[src/rtl/issue_queue_age.sv]
// Age-ordered issue queue: holds up to DEPTH renamed instructions, tracks
// per-source readiness from a multi-port wakeup broadcast, and offers the
// oldest fully-ready entry to execution over a valid/ready handshake.
module issue_queue_age #(
  parameter int DEPTH      = 4,
  parameter int OPC_W      = 7,
  parameter int REG_W      = 5,
  parameter int WAKE_PORTS = 2
) (
  input  logic                          clk,
  input  logic                          reset,
  input  logic                          disp_valid,
  output logic                          disp_ready,
  input  logic [OPC_W-1:0]              disp_opcode,
  input  logic [REG_W-1:0]              disp_src1,
  input  logic [REG_W-1:0]              disp_src2,
  input  logic [REG_W-1:0]              disp_dest,
  input  logic                          disp_src1_ready,
  input  logic                          disp_src2_ready,
  input  logic [WAKE_PORTS-1:0]         wakeup_valid,
  input  logic [WAKE_PORTS*REG_W-1:0]   wakeup_dest,
  input  logic                          flush,
  output logic [DEPTH-1:0]              request_mask,
  output logic                          issue_valid,
  input  logic                          issue_ready,
  output logic [OPC_W-1:0]              issue_opcode,
  output logic [REG_W-1:0]              issue_src1,
  output logic [REG_W-1:0]              issue_src2,
  output logic [REG_W-1:0]              issue_dest,
  output logic [$clog2(DEPTH+1)-1:0]    count
);

  localparam int CNT_W = $clog2(DEPTH + 1);
  localparam int IDX_W = (DEPTH > 1) ? $clog2(DEPTH) : 1;
  localparam logic [CNT_W-1:0] DEPTH_C = CNT_W'(DEPTH);

  // Control state (reset) and per-entry payload (no reset)
  logic [DEPTH-1:0]            valid_q, valid_d;
  logic [DEPTH-1:0][DEPTH-1:0] older_q, older_d;   // older[i][j]: i older than j
  logic [CNT_W-1:0]            count_q, count_d;
  logic [DEPTH-1:0]            rdy1_q, rdy1_d;
  logic [DEPTH-1:0]            rdy2_q, rdy2_d;
  logic [OPC_W-1:0]            opc_q  [DEPTH];
  logic [OPC_W-1:0]            opc_d  [DEPTH];
  logic [REG_W-1:0]            src1_q [DEPTH];
  logic [REG_W-1:0]            src1_d [DEPTH];
  logic [REG_W-1:0]            src2_q [DEPTH];
  logic [REG_W-1:0]            src2_d [DEPTH];
  logic [REG_W-1:0]            dest_q [DEPTH];
  logic [REG_W-1:0]            dest_d [DEPTH];

  logic [DEPTH-1:0] sel;
  logic [IDX_W-1:0] alloc_idx;
  logic             disp_fire;
  logic             iss_fire;

  // True when any valid broadcast channel carries the given tag
  function automatic logic wake_hit(input logic [REG_W-1:0]            tag,
                                    input logic [WAKE_PORTS-1:0]       wv,
                                    input logic [WAKE_PORTS*REG_W-1:0] wd);
    logic hit;
    hit = 1'b0;
    for (int k = 0; k < WAKE_PORTS; k++) begin
      if (wv[k] && (wd[k*REG_W +: REG_W] == tag)) hit = 1'b1;
    end
    return hit;
  endfunction

  assign request_mask = valid_q & rdy1_q & rdy2_q;
  assign issue_valid  = (|request_mask) && !flush;
  assign disp_ready   = (count_q < DEPTH_C) && !flush;
  assign disp_fire    = disp_valid && disp_ready;
  assign iss_fire     = issue_valid && issue_ready;
  assign count        = count_q;

  // Oldest-ready select: a requester wins unless an older requester exists
  always_comb begin
    sel = '0;
    for (int i = 0; i < DEPTH; i++) begin
      sel[i] = request_mask[i];
      for (int j = 0; j < DEPTH; j++) begin
        if (request_mask[j] && older_q[j][i]) sel[i] = 1'b0;
      end
    end
  end

  // Lowest-index free slot from registered state (a slot freed this cycle is not reused)
  always_comb begin
    alloc_idx = '0;
    for (int i = DEPTH - 1; i >= 0; i--) begin
      if (!valid_q[i]) alloc_idx = IDX_W'(i);
    end
  end

  // One-hot mux of the selected entry; all zeros when nothing is offered
  always_comb begin
    issue_opcode = '0;
    issue_src1   = '0;
    issue_src2   = '0;
    issue_dest   = '0;
    for (int i = 0; i < DEPTH; i++) begin
      if (sel[i] && issue_valid) begin
        issue_opcode = issue_opcode | opc_q[i];
        issue_src1   = issue_src1   | src1_q[i];
        issue_src2   = issue_src2   | src2_q[i];
        issue_dest   = issue_dest   | dest_q[i];
      end
    end
  end

  // Next state: wakeup, issue release, allocation with bypass, flush
  always_comb begin
    valid_d = valid_q;
    older_d = older_q;
    count_d = count_q;
    rdy1_d  = rdy1_q;
    rdy2_d  = rdy2_q;
    opc_d   = opc_q;
    src1_d  = src1_q;
    src2_d  = src2_q;
    dest_d  = dest_q;

    for (int i = 0; i < DEPTH; i++) begin
      if (valid_q[i]) begin
        if (wake_hit(src1_q[i], wakeup_valid, wakeup_dest)) rdy1_d[i] = 1'b1;
        if (wake_hit(src2_q[i], wakeup_valid, wakeup_dest)) rdy2_d[i] = 1'b1;
      end
    end

    if (iss_fire) valid_d = valid_d & ~sel;

    if (disp_fire) begin
      valid_d[alloc_idx] = 1'b1;
      opc_d[alloc_idx]   = disp_opcode;
      src1_d[alloc_idx]  = disp_src1;
      src2_d[alloc_idx]  = disp_src2;
      dest_d[alloc_idx]  = disp_dest;
      rdy1_d[alloc_idx]  = disp_src1_ready || wake_hit(disp_src1, wakeup_valid, wakeup_dest);
      rdy2_d[alloc_idx]  = disp_src2_ready || wake_hit(disp_src2, wakeup_valid, wakeup_dest);
      older_d[alloc_idx] = '0;
      // Every surviving entry is older than the newcomer
      for (int j = 0; j < DEPTH; j++) begin
        if (valid_q[j] && !(iss_fire && sel[j])) older_d[j][alloc_idx] = 1'b1;
      end
    end

    case ({disp_fire, iss_fire})
      2'b10:   count_d = count_q + CNT_W'(1);
      2'b01:   count_d = count_q - CNT_W'(1);
      default: count_d = count_q;
    endcase

    if (flush) begin
      valid_d = '0;
      count_d = '0;
    end
  end

  // Control registers with synchronous active-low reset
  always_ff @(posedge clk) begin
    if (!reset) begin
      valid_q <= '0;
      older_q <= '0;
      count_q <= '0;
    end else begin
      valid_q <= valid_d;
      older_q <= older_d;
      count_q <= count_d;
    end
  end

  // Payload and readiness registers; meaningful only while the entry is valid
  always_ff @(posedge clk) begin
    rdy1_q <= rdy1_d;
    rdy2_q <= rdy2_d;
    opc_q  <= opc_d;
    src1_q <= src1_d;
    src2_q <= src2_d;
    dest_q <= dest_d;
  end

endmodule
[config.mk]
export PLATFORM = ihp-sg13g2
export DESIGN_NAME = issue_queue_age
export DESIGN_NICKNAME = d
export VERILOG_FILES = /design/src/rtl/issue_queue_age.sv
export SDC_FILE = /design/constraint.sdc
export NUM_CORES = 1
export LEC_CHECK = 0
export CORE_ASPECT_RATIO = 1.5
export CORE_MARGIN = 20
export CORE_UTILIZATION = 57
export CTS_BUF_LIST = sg13g2_buf_16
export DETAILED_ROUTE_END_ITERATION = 12
export DONT_BUFFER_PORTS = 1
export PLACE_DENSITY_LB_ADDON = 0.25
export REMOVE_ABC_BUFFERS = 1
export SETUP_SLACK_MARGIN = 0.15
export SLEW_MARGIN = 40
export SYNTH_ARGS = -nofsm -noshare
export SYNTH_HDL_FRONTEND = slang
export SYNTH_SLANG_ARGS = --single-unit
[constraint.sdc]
create_clock -name clk -period 1.4 [get_ports clk]
set_clock_uncertainty 0.2 [all_clocks]
set_input_delay 0.21 -clock clk [delete_from_list [all_inputs] [get_ports clk]]
set_output_delay 0.21 -clock clk [all_outputs]
set_load 0.005 [all_outputs]
# After elaboration in Yosys (flattened, before gate mapping)
# Index checks and enable logic that the tools add are counted.
# totals
reg_bits	119
in_bits	41
out_inout_bits	31
elab_cells	247
# op_classes
n_addsub	2
n_lt_le_gt_ge	5
n_eq_ne	22
muxes	105
bitwise_logic	25
n_reduce_logical	64
# ops
operator	count
$eq 5x5->1	20
$mux 5	13
$mux 1	63
$bwmux 20	3
$logic_and 1x1->1	54
$or 5x5->5	9
$mux 4	9
$mux 7	5
$bwmux 28	1
$or 7x7->7	3
$or 4x4->4	5
$and 16x16->16	1
$not 16->16	1
$demux 7 s2	1
$and 4x4->4	3
$demux 5 s2	1
$bwmux 4	2
$demux 4 s2	1
$mux 2	4
$pmux 3 s2	1
$logic_not 1->1	5
$not 4->4	1
$reduce_or 4->1	1
$add 3x1->3 const B	1
other kinds (14)	15

# Depth between registers and ports, before layout
# Gate-level depths: netlist of run 1.
# logic_depth
ltp_word	15
mapped_depth	10
depth_no_buf	5

# Least setup slack after synthesis of run 1
# OpenSTA, ideal clock, no wires.
# synth_path
path_kind	reg2out
start	register valid_q[3]
end	output issue_opcode[4]
arrival_time_ns	1.048
setup_slack_ns	-0.058
path_stages_with_launch	11
cell_sequence	dfrbpq_1 buf_8 and3_1 buf_4 or4_1 buf_8 and4_1 buf_8 buf_8 a22oi_1 o21ai_1
# synth_between
elab_chain_len	12
word_cells_on_any_way	26
classes_between	mux (11); bitwise (5); reduce/logical (10)
# synth_rtl
item	line	source
from (decl)	38	logic [DEPTH-1:0] valid_q, valid_d;
from (signal assigned)	166	valid_q <= valid_d;
$and 4x4->4 * (2 in a row)	69	assign request_mask = valid_q & rdy1_q & rdy2_q;
named net request_mask[3]	23	output logic [DEPTH-1:0] request_mask,
$reduce_or 4->1 / $logic_and 1x1->1 (equally long branches)	70, 82	
$logic_and 1x1->1 / $mux 1 (equally long branches)	70, 82	
$logic_and 1x1->1	102	if (sel[i] && issue_valid) begin
$mux 7	102	
$or 7x7->7	103	issue_opcode = issue_opcode | opc_q[i];
$mux 7	102	
$or 7x7->7	103	
$mux 7	102	
$or 7x7->7	103	
$mux 7 *	102	
to (decl)	26	output logic [OPC_W-1:0] issue_opcode,
# Mark *: on every way through the listed nets, which the timed path passes. The rest lies on a longest branch.

# Worst setup path after layout of run 1
# layout_path
start	register valid_q[1]
end	output issue_src2[1]
# layout_between
elab_chain_len	14
word_cells_on_any_way	32
classes_between	mux (17); bitwise (5); reduce/logical (10)
# layout_rtl
item	line	source
$and 4x4->4 * (2 in a row)	69	
$logic_and 1x1->1	82	if (request_mask[j] && older_q[j][i]) sel[i] = 1'b0;
$mux 1 (3 in a row)	82	
$logic_and 1x1->1	102	
$mux 5	102	
$or 5x5->5	105	issue_src2 = issue_src2 | src2_q[i];
$mux 5	102	
$or 5x5->5	105	
$mux 5	102	
$or 5x5->5	105	
$mux 5 *	102	
to (decl)	28	output logic [REG_W-1:0] issue_src2,
# Mark *: on every way between the ends. The rest lies on a longest branch, timed or not.

==> metrics.md, run 1 <==
| Metric | Value |
|---|---|
| Outcome | `finished with violations` |
| Failing checks | `negative hold slack, max-fanout violations, negative setup slack` |
| Detailed router's first-iteration violation count | `610` |
| Bufs and invs on worst path | `3` |
| First-pass GRT wire length | `~49,000 microns` |
| Syn Inst Count | `618` |
| Largest net degree at the start of global routing | `17` |
| Critical path type | `register to primary output` |
| Die span in y | `218 microns` |
| First drt pass iteration count | `5` |
| WP data arrival | `1.48 ns` |
| Fin cells | `roughly 900` |
| Fin. Hold Viols | `1` |
| Mapped Area | `12,000 sq um` |
| Hold Crit Endpoint | `rdy2_q[3]` |
| Worst r2r dst | `older_q[7]` |
| Count of cell types in the netlist | `30` |
| Pwr dens | `approximately 740 nW/um^2` |
| Total number of vias | `between 6,000 and 7,000` |
| Area share of the largest cell type after synthesis | `between 40% and 50%` |
| CP Max Fanout | `4` |
| Area grow syn2layout | `45.7%` |
| Row count | `46` |
| Fraction of layout cells with a size suffix above 1 | `21.5%` |
| Yosys warns | `1` |
| WHS Path Cells | `3` |
| Die Area | `between 30,000 and 40,000 sq um` |
| Clock buffer count from CTS | `49` |
| R2R Setup Slk | `-0.27 ns` |
| Max_cap viols | `0` |
| Routed Wire Length | `approximately 36,000 microns` |
| Worst hold margin | `-0.00149 ns` |
| Root Driver | `buf_16` |
| Mean post-synth cell area | `19.5 sq um` |
| Tcrit/Tclk final | `135%` |
| Setup TNS | `-20.87 ns` |
| # IOs | `between 70 and 80` |
| R2r startpoint | `rdy2_q[0]` |
| Initial Utilization | `58.6%` |
| Routed Antenna Nets | `0` |
| Die X | `159 microns` |
| Vias in the first global route | `between 6,000 and 7,000` |
| Worst-path cell with the longest stage delay | `and4_2` |
| Commonest non-fill, non-tap cell in the layout | `tiehi` |
| Least-Margin Pin Slew | `between 0.2 and 0.3 ns` |
| Final HPWL DP | `between 20,000 and 25,000 microns` |
| Worst endpoint required time | `0.99 ns` |
| Congestion Overflow GR | `0` |
| Max Buffers Root-to-Sink | `3` |
| Hold WC Path Type | `input port to register` |
| Maximum vdd drop | `15.4 mV` |
| Switching share of power | `a little under a fifth` |
| Max_slew headroom | `between 80 and 90%` |
| P_int | `approximately 11 mW` |
| Slowest stage delay, CP | `0.24 ns` |
| Pins over their fanout limit | `1` |
| Gpl congestion | `about 0.54` |
| Fmax | `between 500 and 600 MHz` |
| Core area | `roughly 21,000 sq um` |
| RSZ-0062 raised after global routing | `yes` |
| Launch point of the worst path | `valid_q[1]` |
| Tmin final | `~1.9 ns` |
| Reg power frac | `between 40 and 50%` |
| Clock edge transition at the registers on the reported setup and hold paths | `about 0.020 ns` |
| Logic pwr share | `6.8%` |
| Gr usage total | `around 13%` |
| Delay-heaviest family, CP | `simple AND/OR/NAND/NOR gates` |
| Startpoint types | `register` |
| Leading area contributor after synthesis | `dfrbpq_1` |
| Placed insts | `about 770` |
| Critical path endpoint category | `primary output` |
| H-tree depth | `5` |
| Largest cells by area after synthesis | `dfrbpq_1 (48%), mux2_1 (14%), xor2_1 (9.7%), a22oi_1 (5.3%), xnor2_1 (2.7%)` |
| Sequential share of the synthesized area | `about half` |
| Top FF cell, synth | `dfrbpq_1` |
| Clock Power Share | `a little over half` |
| Fin. max-slew vios | `0` |
| Crit-path cells | `and3_2 > buf_8 > a22oi_1 > buf_2 > and4_2 > buf_2 > a22oi_1 > o21ai_1` |
| Post-route DRC | `0` |
| TritonCTS clock tree | `done` |
| Fin nets | `between 900 and 1,000` |
| N_diodes | `0` |
| Vias/cell | `between 7 and 8` |
| Leakage power | `around 400 nW` |
| Most frequent cells in the layout | `tiehi (119), dfrbpq_1 (107), mux2_1 (90), xor2_1 (80), buf_16 (63)` |
| Seq cells post-synth | `around 120` |
| Net Switching | `about 2.4 mW` |
| Initial antenna violation count | `0` |
| Fin util | `approximately 85%` |
| Clk sinks | `between 100 and 150` |
| Number of buffers added on ports | `0` |
| Final WS setup | `-0.492 ns` |
| Setup Viol. Count Final | `between 100 and 150` |
| Cell count of the worst reg-to-reg path | `10` |
| Worst-Skew Late Latency | `~0.30 ns` |
| WL per Instance | `approximately 40 microns` |
| Hold Path Origin | `disp_src2_ready` |
| Tapcell Cnt | `0` |
-- worst register-to-register path, stage by stage, from the launching register on --
cell and delay, ns:
dfrbpq_2 0.21, and3_1 0.19, or4_1 0.19, buf_1 0.10
buf_1 0.07, buf_2 0.09, buf_1 0.08, nand4_1 0.14
buf_4 0.14, a22oi_1 0.10, nor2_1 0.06
-- worst max-delay path by stage --
stage	end	slack, ns	cells past startpoint
CTS	issue_opcode[6]	-0.37	6
floorplan	older_q[1]	-0.93	5
global placement	dest_q[4]	-0.22	6
finish	issue_src2[1]	-0.49	8
detailed placement	dest_q[4]	-0.24	6
global route	issue_dest[3]	-0.60	8
-- kinds of logic after synthesis --
kind of cell | count (synthesis) | share of synthesized area [%]
mux | 90 | 13.6
flops | 119 | 48.4
other cells | 1 | 0.0603
compound gates | 116 | 10.1
xor+xnor | 102 | 12.3
simple gates | 117 | 9.47
buf+inv | 73 | 6.03
-- synth_stat cells, types with 16 or more instances --
| cell | number |
|---|---|
| nor2_1 | 16 |
| buf_1 | 22 |
| a22oi_1 | 59 |
| buf_2 | 27 |
| mux2_1 | 90 |
| o21ai_1 | 32 |
| nor4_1 | 20 |
| xnor2_1 | 22 |
| nand3_1 | 22 |
| xor2_1 | 80 |
| dfrbpq_1 | 119 |
-- power groups by stage --
stage / Clock, mW / Combinational, mW / Sequential, mW
2_1_floorplan: 0 / 0.482 / 5.20
3_3_place_gp: 0 / 0.600 / 5.26
3_5_place_dp: 0 / 0.624 / 5.27
4_1_cts: 6.73 / 0.765 / 5.25
5_1_grt: 6.98 / 0.938 / 5.31
6_report: 6.80 / 0.885 / 5.29
-- sequential cells by signal, indices dropped and copies added, names as in the netlist --
| signal | flops |
|---|---|
| rdy1_q | 4 |
| dest_q | 20 |
| src2_q | 20 |
| valid_q | 4 |
| src1_q | 20 |
| count | 3 |
| rdy2_q | 4 |
| older_q | 16 |
| opc_q | 28 |
-- cell type report --
cell class	count	area (sq um)
multi-input cells	425	5660
fillers	558	3000
clock inverters	9	49.0
flip-flops and latches	119	5850
tie cells	119	864
inverters	12	83.5
clock buffers	49	2220
repair buffers	176	2800
-- metrics by stage --
stage                     cell area [sq um]  total power [mW]  hold WS [ns]  worst slack, ns
after floorplan                       12200              5.68        0.0566           -0.929
after global placement                13300              5.86        0.0832           -0.222
after detailed placement              13300              5.90        0.0840           -0.238
after CTS                             17000              12.7       0.00156           -0.368
after global routing                  17500              13.2     -0.000218           -0.603
final                                 17500              13.0      -0.00149           -0.492
-- repair_timing --
| action | 4_1_cts | 5_1_grt |
|---|---|---|
| endpoints found under the setup margin | 136 | 145 |
| gates cloned | 0 | 0 |
| gates resized for setup | 105 | 51 |
| hold endpoints to repair | 112 | 0 |
| setup buffers | 36 | 16 |
| hold buffers | 28 | 0 |
| pin swaps | 65 | 38 |
-- layer usage --
metal | vias to the layer above | track usage [%] | routed length [microns]
Metal5 | - | 0 | 38
Metal4 | 10 | 2.78 | 4680
Metal3 | 562 | 16.7 | 13100
Metal2 | 3107 | 35.1 | 17900
Metal1 | 2762 | - | -
Power figures use the tool's default switching activity.
==> run 2: changes to the inputs <==
- CORE_MARGIN: 20 -> 24
==> run 2 against run 1 <==
The flow finishes with violations (max-fanout violations, negative setup slack). Worst hold slack better by 0.029 ns. Critical path depth stayed put. Utilization shrank 1.9 points. Setup slack got worse by 0.11 ns. Critical endpoint is now issue_opcode[0]. Largest cell class unchanged. Highest routed layer unchanged.
==> metrics.md, run 2 (same netlist as run 1, synthesis figures left out) <==
| Metric | Value |
|---|---|
| Worst-path cell with the longest stage delay | `nand4_1` |
| Tmin final | `2.01 ns` |
| # IOs | `~70` |
| Worst-Skew Late Latency | `around 0.29 ns` |
| Gpl congestion | `roughly 0.56` |
| First drt pass iteration count | `5` |
| Max Buffers Root-to-Sink | `3` |
| Leakage power | `approximately 420 nW` |
| Least-Margin Pin Slew | `0.267 ns` |
| Fmax | `roughly 500 MHz` |
| Routed Wire Length | `between 30,000 and 40,000 microns` |
| Initial Utilization | `roughly 58%` |
| Metal4 usage | `under 10%` |
| First-pass GRT wire length | `49,200 microns` |
| Failing checks | `max-fanout violations, negative setup slack` |
| Worst endpoint required time | `just under 1 ns` |
| H-tree depth | `5` |
| Fillers | `slightly below 600` |
| Fin nets | `932` |
| Post-route DRC | `0` |
| Bufs and invs on worst path | `3` |
| Die Area | `roughly 38,000 sq um` |
| R2r startpoint | `rdy1_q[0]` |
| Fin. max-slew vios | `0` |
| Worst hold margin | `~0.028 ns` |
| Tot Pwr | `about 13 mW` |
| Fraction of layout cells with a size suffix above 1 | `19.3%` |
| Die X | `between 150 and 200 microns` |
| WL per Instance | `42.1 microns` |
| Total number of vias | `6,611` |
| Commonest non-fill, non-tap cell in the layout | `tiehi` |
| Setup Viol. Count Final | `approximately 110` |
| WP depth | `8` |
| Hold WC Path Type | `input port to register` |
| Tcrit/Tclk final | `143%` |
| Cell count of the worst reg-to-reg path | `9` |
| Startpoint types | `register` |
| Clk sinks | `between 100 and 150` |
| Vias/cell | `7.36` |
| Area grow syn2layout | `43.0%` |
| Tapcell Cnt | `0` |
| Crit-path cells | `buf_2 > nand4_1 > and3_1 > and2_2 > buf_8 > buf_16 > a22oi_1 > o21ai_1` |
| Hold Path Origin | `wakeup_valid[1]` |
| Congestion Overflow GR | `0` |
| TritonCTS clock tree | `done` |
| Clock buffer count from CTS | `about 50` |
| Hold Crit Endpoint | `rdy2_q[3]` |
| Fin. Hold Viols | `0` |
| Global route hottest layer | `Metal2` |
| N_diodes | `0` |
| Worst r2r dst | `older_q[6]` |
| Detailed router's first-iteration violation count | `615` |
| Final WS setup | `-0.607 ns` |
| Clock edge transition at the registers on the reported setup and hold paths | `roughly 0.02 ns` |
| Maximum vdd drop | `roughly 13 mV` |
| Outcome | `finished with violations` |
| Vias in the first global route | `between 6,000 and 7,000` |
| Max_slew headroom | `around nine tenths` |
| Root Driver | `buf_16` |
| Pwr dens | `around 760 nW/um^2` |
| Routed Antenna Nets | `0` |
| Fin cells | `~900` |
| Largest net degree at the start of global routing | `17` |
| Grt Metal3 use | `16.1%` |
| Fin area | `17,200 sq um` |
| WP data arrival | `between 1.5 and 2 ns` |
| DP Area | `around 13,000 sq um` |
| Slowest stage delay, CP | `between 0.2 and 0.25 ns` |
| Placed insts | `slightly below 800` |
| Fin util | `around 83%` |
| Number of buffers added on ports | `0` |
| Max reg flops | `28` |
| Max_cap viols | `0` |
| Most frequent cells in the layout | `tiehi (119), dfrbpq_1 (116), mux2_1 (89), xor2_1 (80), buf_16 (62)` |
| Top reg by flops | `opc_q` |
| Pins over their fanout limit | `1` |
| Dpl ws | `-0.195 ns` |
| CP Max Fanout | `5` |
| Initial antenna violation count | `0` |
| Setup TNS | `-17.48 ns` |
| Row count | `46` |
| Gr usage total | `a little under an eighth` |
| Delay-heaviest family, CP | `simple AND/OR/NAND/NOR gates` |
| Core area | `~21,000 sq um` |
| Final HPWL DP | `20,900 microns` |
| R2R Setup Slk | `-0.21 ns` |
| Metal2 Use GR | `between 30% and 40%` |
| Critical path endpoint category | `primary output` |
| Die span in y | `226 microns` |
| Critical path type | `register to primary output` |
| WHS Path Cells | `3` |
| RSZ-0062 raised after global routing | `yes` |
[run 2: changes by cell type in the layout (fill, tap and decap cells not counted), moves of 2 or more]
cell,previous run,this run
buf_8,41,31
dfrbpq_1,107,116
dfrbpq_2,12,3
buf_4,2,7
nor4_1,15,20
nor4_2,5,0
buf_1,62,58
a21oi_1,2,5
a21oi_2,10,7
buf_2,29,26
nor2_1,8,5
nor2_2,9,12
dlygate4sd3_1,28,30
[run 2: cell type report]
class,count,area (sq um),area share (%)
clock buffer,49,2220,12.9
clock inverter,9,49.0,0.285
inverter,12,67.1,0.390
multi-input combinational,425,5600,32.6
sequential,119,5840,33.9
tie,119,864,5.02
timing repair buffer,165,2570,14.9
[run 2: worst reg2reg max path, delay by kind of cell, from the launching register on]
family	cells	stage delay (ns)
simple gates	4	0.60
buf+inv	4	0.39
flops	1	0.20
compound gates	1	0.08
[run 2: how the worst max path moves through the flow]
| stage | start | to | slack (ns) |
|---|---|---|---|
| final | rdy1_q[0] | issue_opcode[0] | -0.61 |
| after global routing | rdy1_q[0] | issue_dest[0] | -0.66 |
| after CTS | rdy1_q[0] | issue_opcode[4] | -0.46 |
| after global placement | rdy2_q[0] | issue_src2[1] | -0.16 |
| after floorplan | count[2] | older_q[1] | -0.93 |
| after detailed placement | rdy1_q[3] | issue_src1[3] | -0.20 |
[run 2: per-layer routing]
metal / wire (microns) / up-vias / part of all wire, %
Metal1: - / 2746 / -
Metal2: 18500 / 3177 / 49
Metal4: 5220 / 27 / 14
Metal5: 138 / - / 0.37
Metal3: 14000 / 661 / 37
[run 2: power by group]
group	switching [mW]	internal, mW
clock	1.81	5.08
sequential	0.247	5.04
combinational	0.391	0.481
total	2.45	10.6
[run 2: timing repair]
item                       4_1_cts  5_1_grt
hold buffers                    30        0
setup buffers                   21       16
resized for setup               71       60
pin swaps                       21       39
setup endpoints to repair      137      144
hold endpoints to repair       113        0
==> run 3: changes to the inputs <==
- PLACE_DENSITY: unset -> 0.87
- PLACE_DENSITY_LB_ADDON: 0.25 -> unset
==> run 3 against run 2 <==
The flow still finishes with violations (max-fanout violations, negative setup slack). Utilization up 3.1 points. Design area up 3.7%. Via count up 12%. Largest cell class unchanged. Sequential share of layout area down 1.1 points. Highest routed layer unchanged. Combinational power up 15%. First-iteration DRC count up 48%. Largest power group unchanged.
==> metrics.md, run 3 (same netlist as run 1, synthesis figures left out) <==
| Metric | Value |
|---|---|
| Outcome | `finished with violations` |
| Failing checks | `max-fanout violations, negative setup slack` |
| Setup Viol. Count Final | `between 100 and 150` |
| Worst-Skew Late Latency | `0.29 ns` |
| Fin. Hold Viols | `0` |
| Most frequent cells in the layout | `tiehi (119), dfrbpq_1 (107), mux2_1 (90), xor2_1 (80), buf_16 (67)` |
| Fillers | `about 440` |
| Fin area | `between 15,000 and 20,000 sq um` |
| WL per Instance | `between 40 and 50 microns` |
| Vias/cell | `between 7 and 8` |
| Final HPWL DP | `about 21,000 microns` |
| First-pass GRT wire length | `57,900 microns` |
| WP data arrival | `around 1.6 ns` |
| Root Driver | `buf_16` |
| Congestion Overflow GR | `0` |
| N_diodes | `0` |
| Clk sinks | `roughly 120` |
| Gr usage total | `between 10 and 15%` |
| Clock edge transition at the registers on the reported setup and hold paths | `0.02 ns` |
| Critical Path Most Common Cell | `buf_2` |
| Pwr dens | `between 700 and 800 nW/um^2` |
| H-tree depth | `5` |
| Max_slew headroom | `~85%` |
| TritonCTS clock tree | `done` |
| Fin. max-slew vios | `0` |
| Number of buffers added on ports | `0` |
| Sum of routed wire segments on Metal2 | `~20,000 microns` |
| Least-Margin Pin Slew | `approximately 0.38 ns` |
| Tot Pwr | `around 13 mW` |
| R2r startpoint | `rdy2_q[3]` |
| Fin nets | `between 900 and 1,000` |
| Top reg by flops | `opc_q` |
| Area of the multi-input gates | `~5700 sq um` |
| Row count | `46` |
| CP Max Fanout | `4` |
| Clock buffer count from CTS | `49` |
| Total number of vias | `between 7,000 and 8,000` |
| Fin util | `between 80 and 90%` |
| Cell count of the worst reg-to-reg path | `11` |
| Die span in y | `226 microns` |
| Metal4 WL post-DR | `a little under 9000 microns` |
| Pins over their fanout limit | `1` |
| Slowest stage delay, CP | `between 0.2 and 0.25 ns` |
| Leakage power | `419 nW` |
| Die X | `approximately 170 microns` |
| Worst endpoint required time | `slightly below 1 ns` |
| R2R Setup Slk | `-0.38 ns` |
| Post-route DRC | `0` |
| Fraction of layout cells with a size suffix above 1 | `between 20% and 30%` |
| Worst-path cell with the longest stage delay | `and4_2` |
| Startpoint types | `register` |
| Vias in the first global route | `roughly 6,700` |
| DP Area | `between 10,000 and 15,000 sq um` |
| Hold WC Path Type | `input port to register` |
| Critical path endpoint category | `primary output` |
| Tmin final | `roughly 2.0 ns` |
| Routed Wire Length | `about 45,000 microns` |
| Die Area | `about 38,000 sq um` |
| Crit-path cells | `and3_2 > or4_1 > buf_1 > and4_2 > buf_2 > a22oi_1 > o21ai_1 > buf_2` |
| Tapcell Cnt | `0` |
| # IOs | `just over 70` |
| Launch point of the worst path | `rdy2_q[3]` |
| CP endpoint | `issue_src2[1]` |
| Max_cap viols | `0` |
| Gpl congestion | `around 0.55` |
| Final WS setup | `-0.641 ns` |
| Routed Antenna Nets | `0` |
| Register Area | `5850 sq um` |
| RSZ-0062 raised after global routing | `yes` |
| Commonest non-fill, non-tap cell in the layout | `tiehi` |
| Initial Utilization | `between 50% and 60%` |
| Core area | `between 20,000 and 25,000 sq um` |
| Setup TNS | `-22.78 ns` |
| Fmax | `roughly 490 MHz` |
| Dpl ws | `-0.190 ns` |
| Largest net degree at the start of global routing | `17` |
| Worst hold margin | `0.0404 ns` |
| Tcrit/Tclk final | `146%` |
| Placed insts | `roughly 770` |
| Initial antenna violation count | `0` |
| Critical path type | `register to primary output` |
| Max Buffers Root-to-Sink | `3` |
| Fin cells | `925` |
| Metal3 WL | `16,300 microns` |
| Detailed router's first-iteration violation count | `910` |
| Maximum vdd drop | `roughly 12 mV` |
| First drt pass iteration count | `5` |
| Area grow syn2layout | `48.3%` |
| Max reg flops | `28` |
| Worst r2r dst | `count[2]` |
-- run 3: changes by cell type in the layout (fill, tap and decap cells not counted), sizes merged --
cell / before / now
buf: 184 / 214
dlygate4sd3: 30 / 27
-- run 3: metal layers --
metal,up-vias,part of all wire (%),GRT usage (%)
Metal5,-,0.26,0
Metal4,22,19,4.10
Metal3,969,36,18.1
Metal2,3614,44,37.7
Metal1,2788,-,-
-- run 3: area by class of cell --
cell class	instances	share of cell area, %
tie	119	4.84
clock buffer	49	12.5
sequential	119	32.8
clock inverter	9	0.274
timing repair buffer	192	17.3
inverter	12	0.468
multi-input combinational	425	31.9
-- run 3: what timing repair did --
action | in CTS | in global routing
hold buffers | 27 | 0
resized for setup | 144 | 41
pin swaps | 53 | 38
endpoints found under the hold margin | 116 | 0
setup buffers | 44 | 21
setup endpoints to repair | 146 | 146
-- run 3: worst min-delay path by stage --
stage                    startpoint  cells past startpoint  slack (ns)          end
finish              wakeup_valid[0]                      3        0.04    rdy1_q[3]
global route        wakeup_valid[1]                      3        0.03    rdy1_q[3]
CTS                 wakeup_valid[0]                      3        0.01    rdy1_q[3]
detailed placement      older_q[10]                      2        0.08  older_q[10]
global placement         older_q[5]                      2        0.08   older_q[5]
floorplan               older_q[10]                      2        0.06  older_q[10]
-- run 3: critical path: cells and delay by family (launching register included) --
| kind | cells | cell delay (ns) |
|---|---|---|
| buf+inv | 3 | 0.34 |
| simple gates | 3 | 0.61 |
| compound gates | 2 | 0.19 |
| flops | 1 | 0.20 |
-- run 3: report_power, final --
part | internal, mW | total, mW | switching [mW]
clock | 5.08 | 6.94 | 1.85
combinational | 0.517 | 1.00 | 0.486
sequential | 5.05 | 5.31 | 0.265
total | 10.6 | 13.3 | 2.60
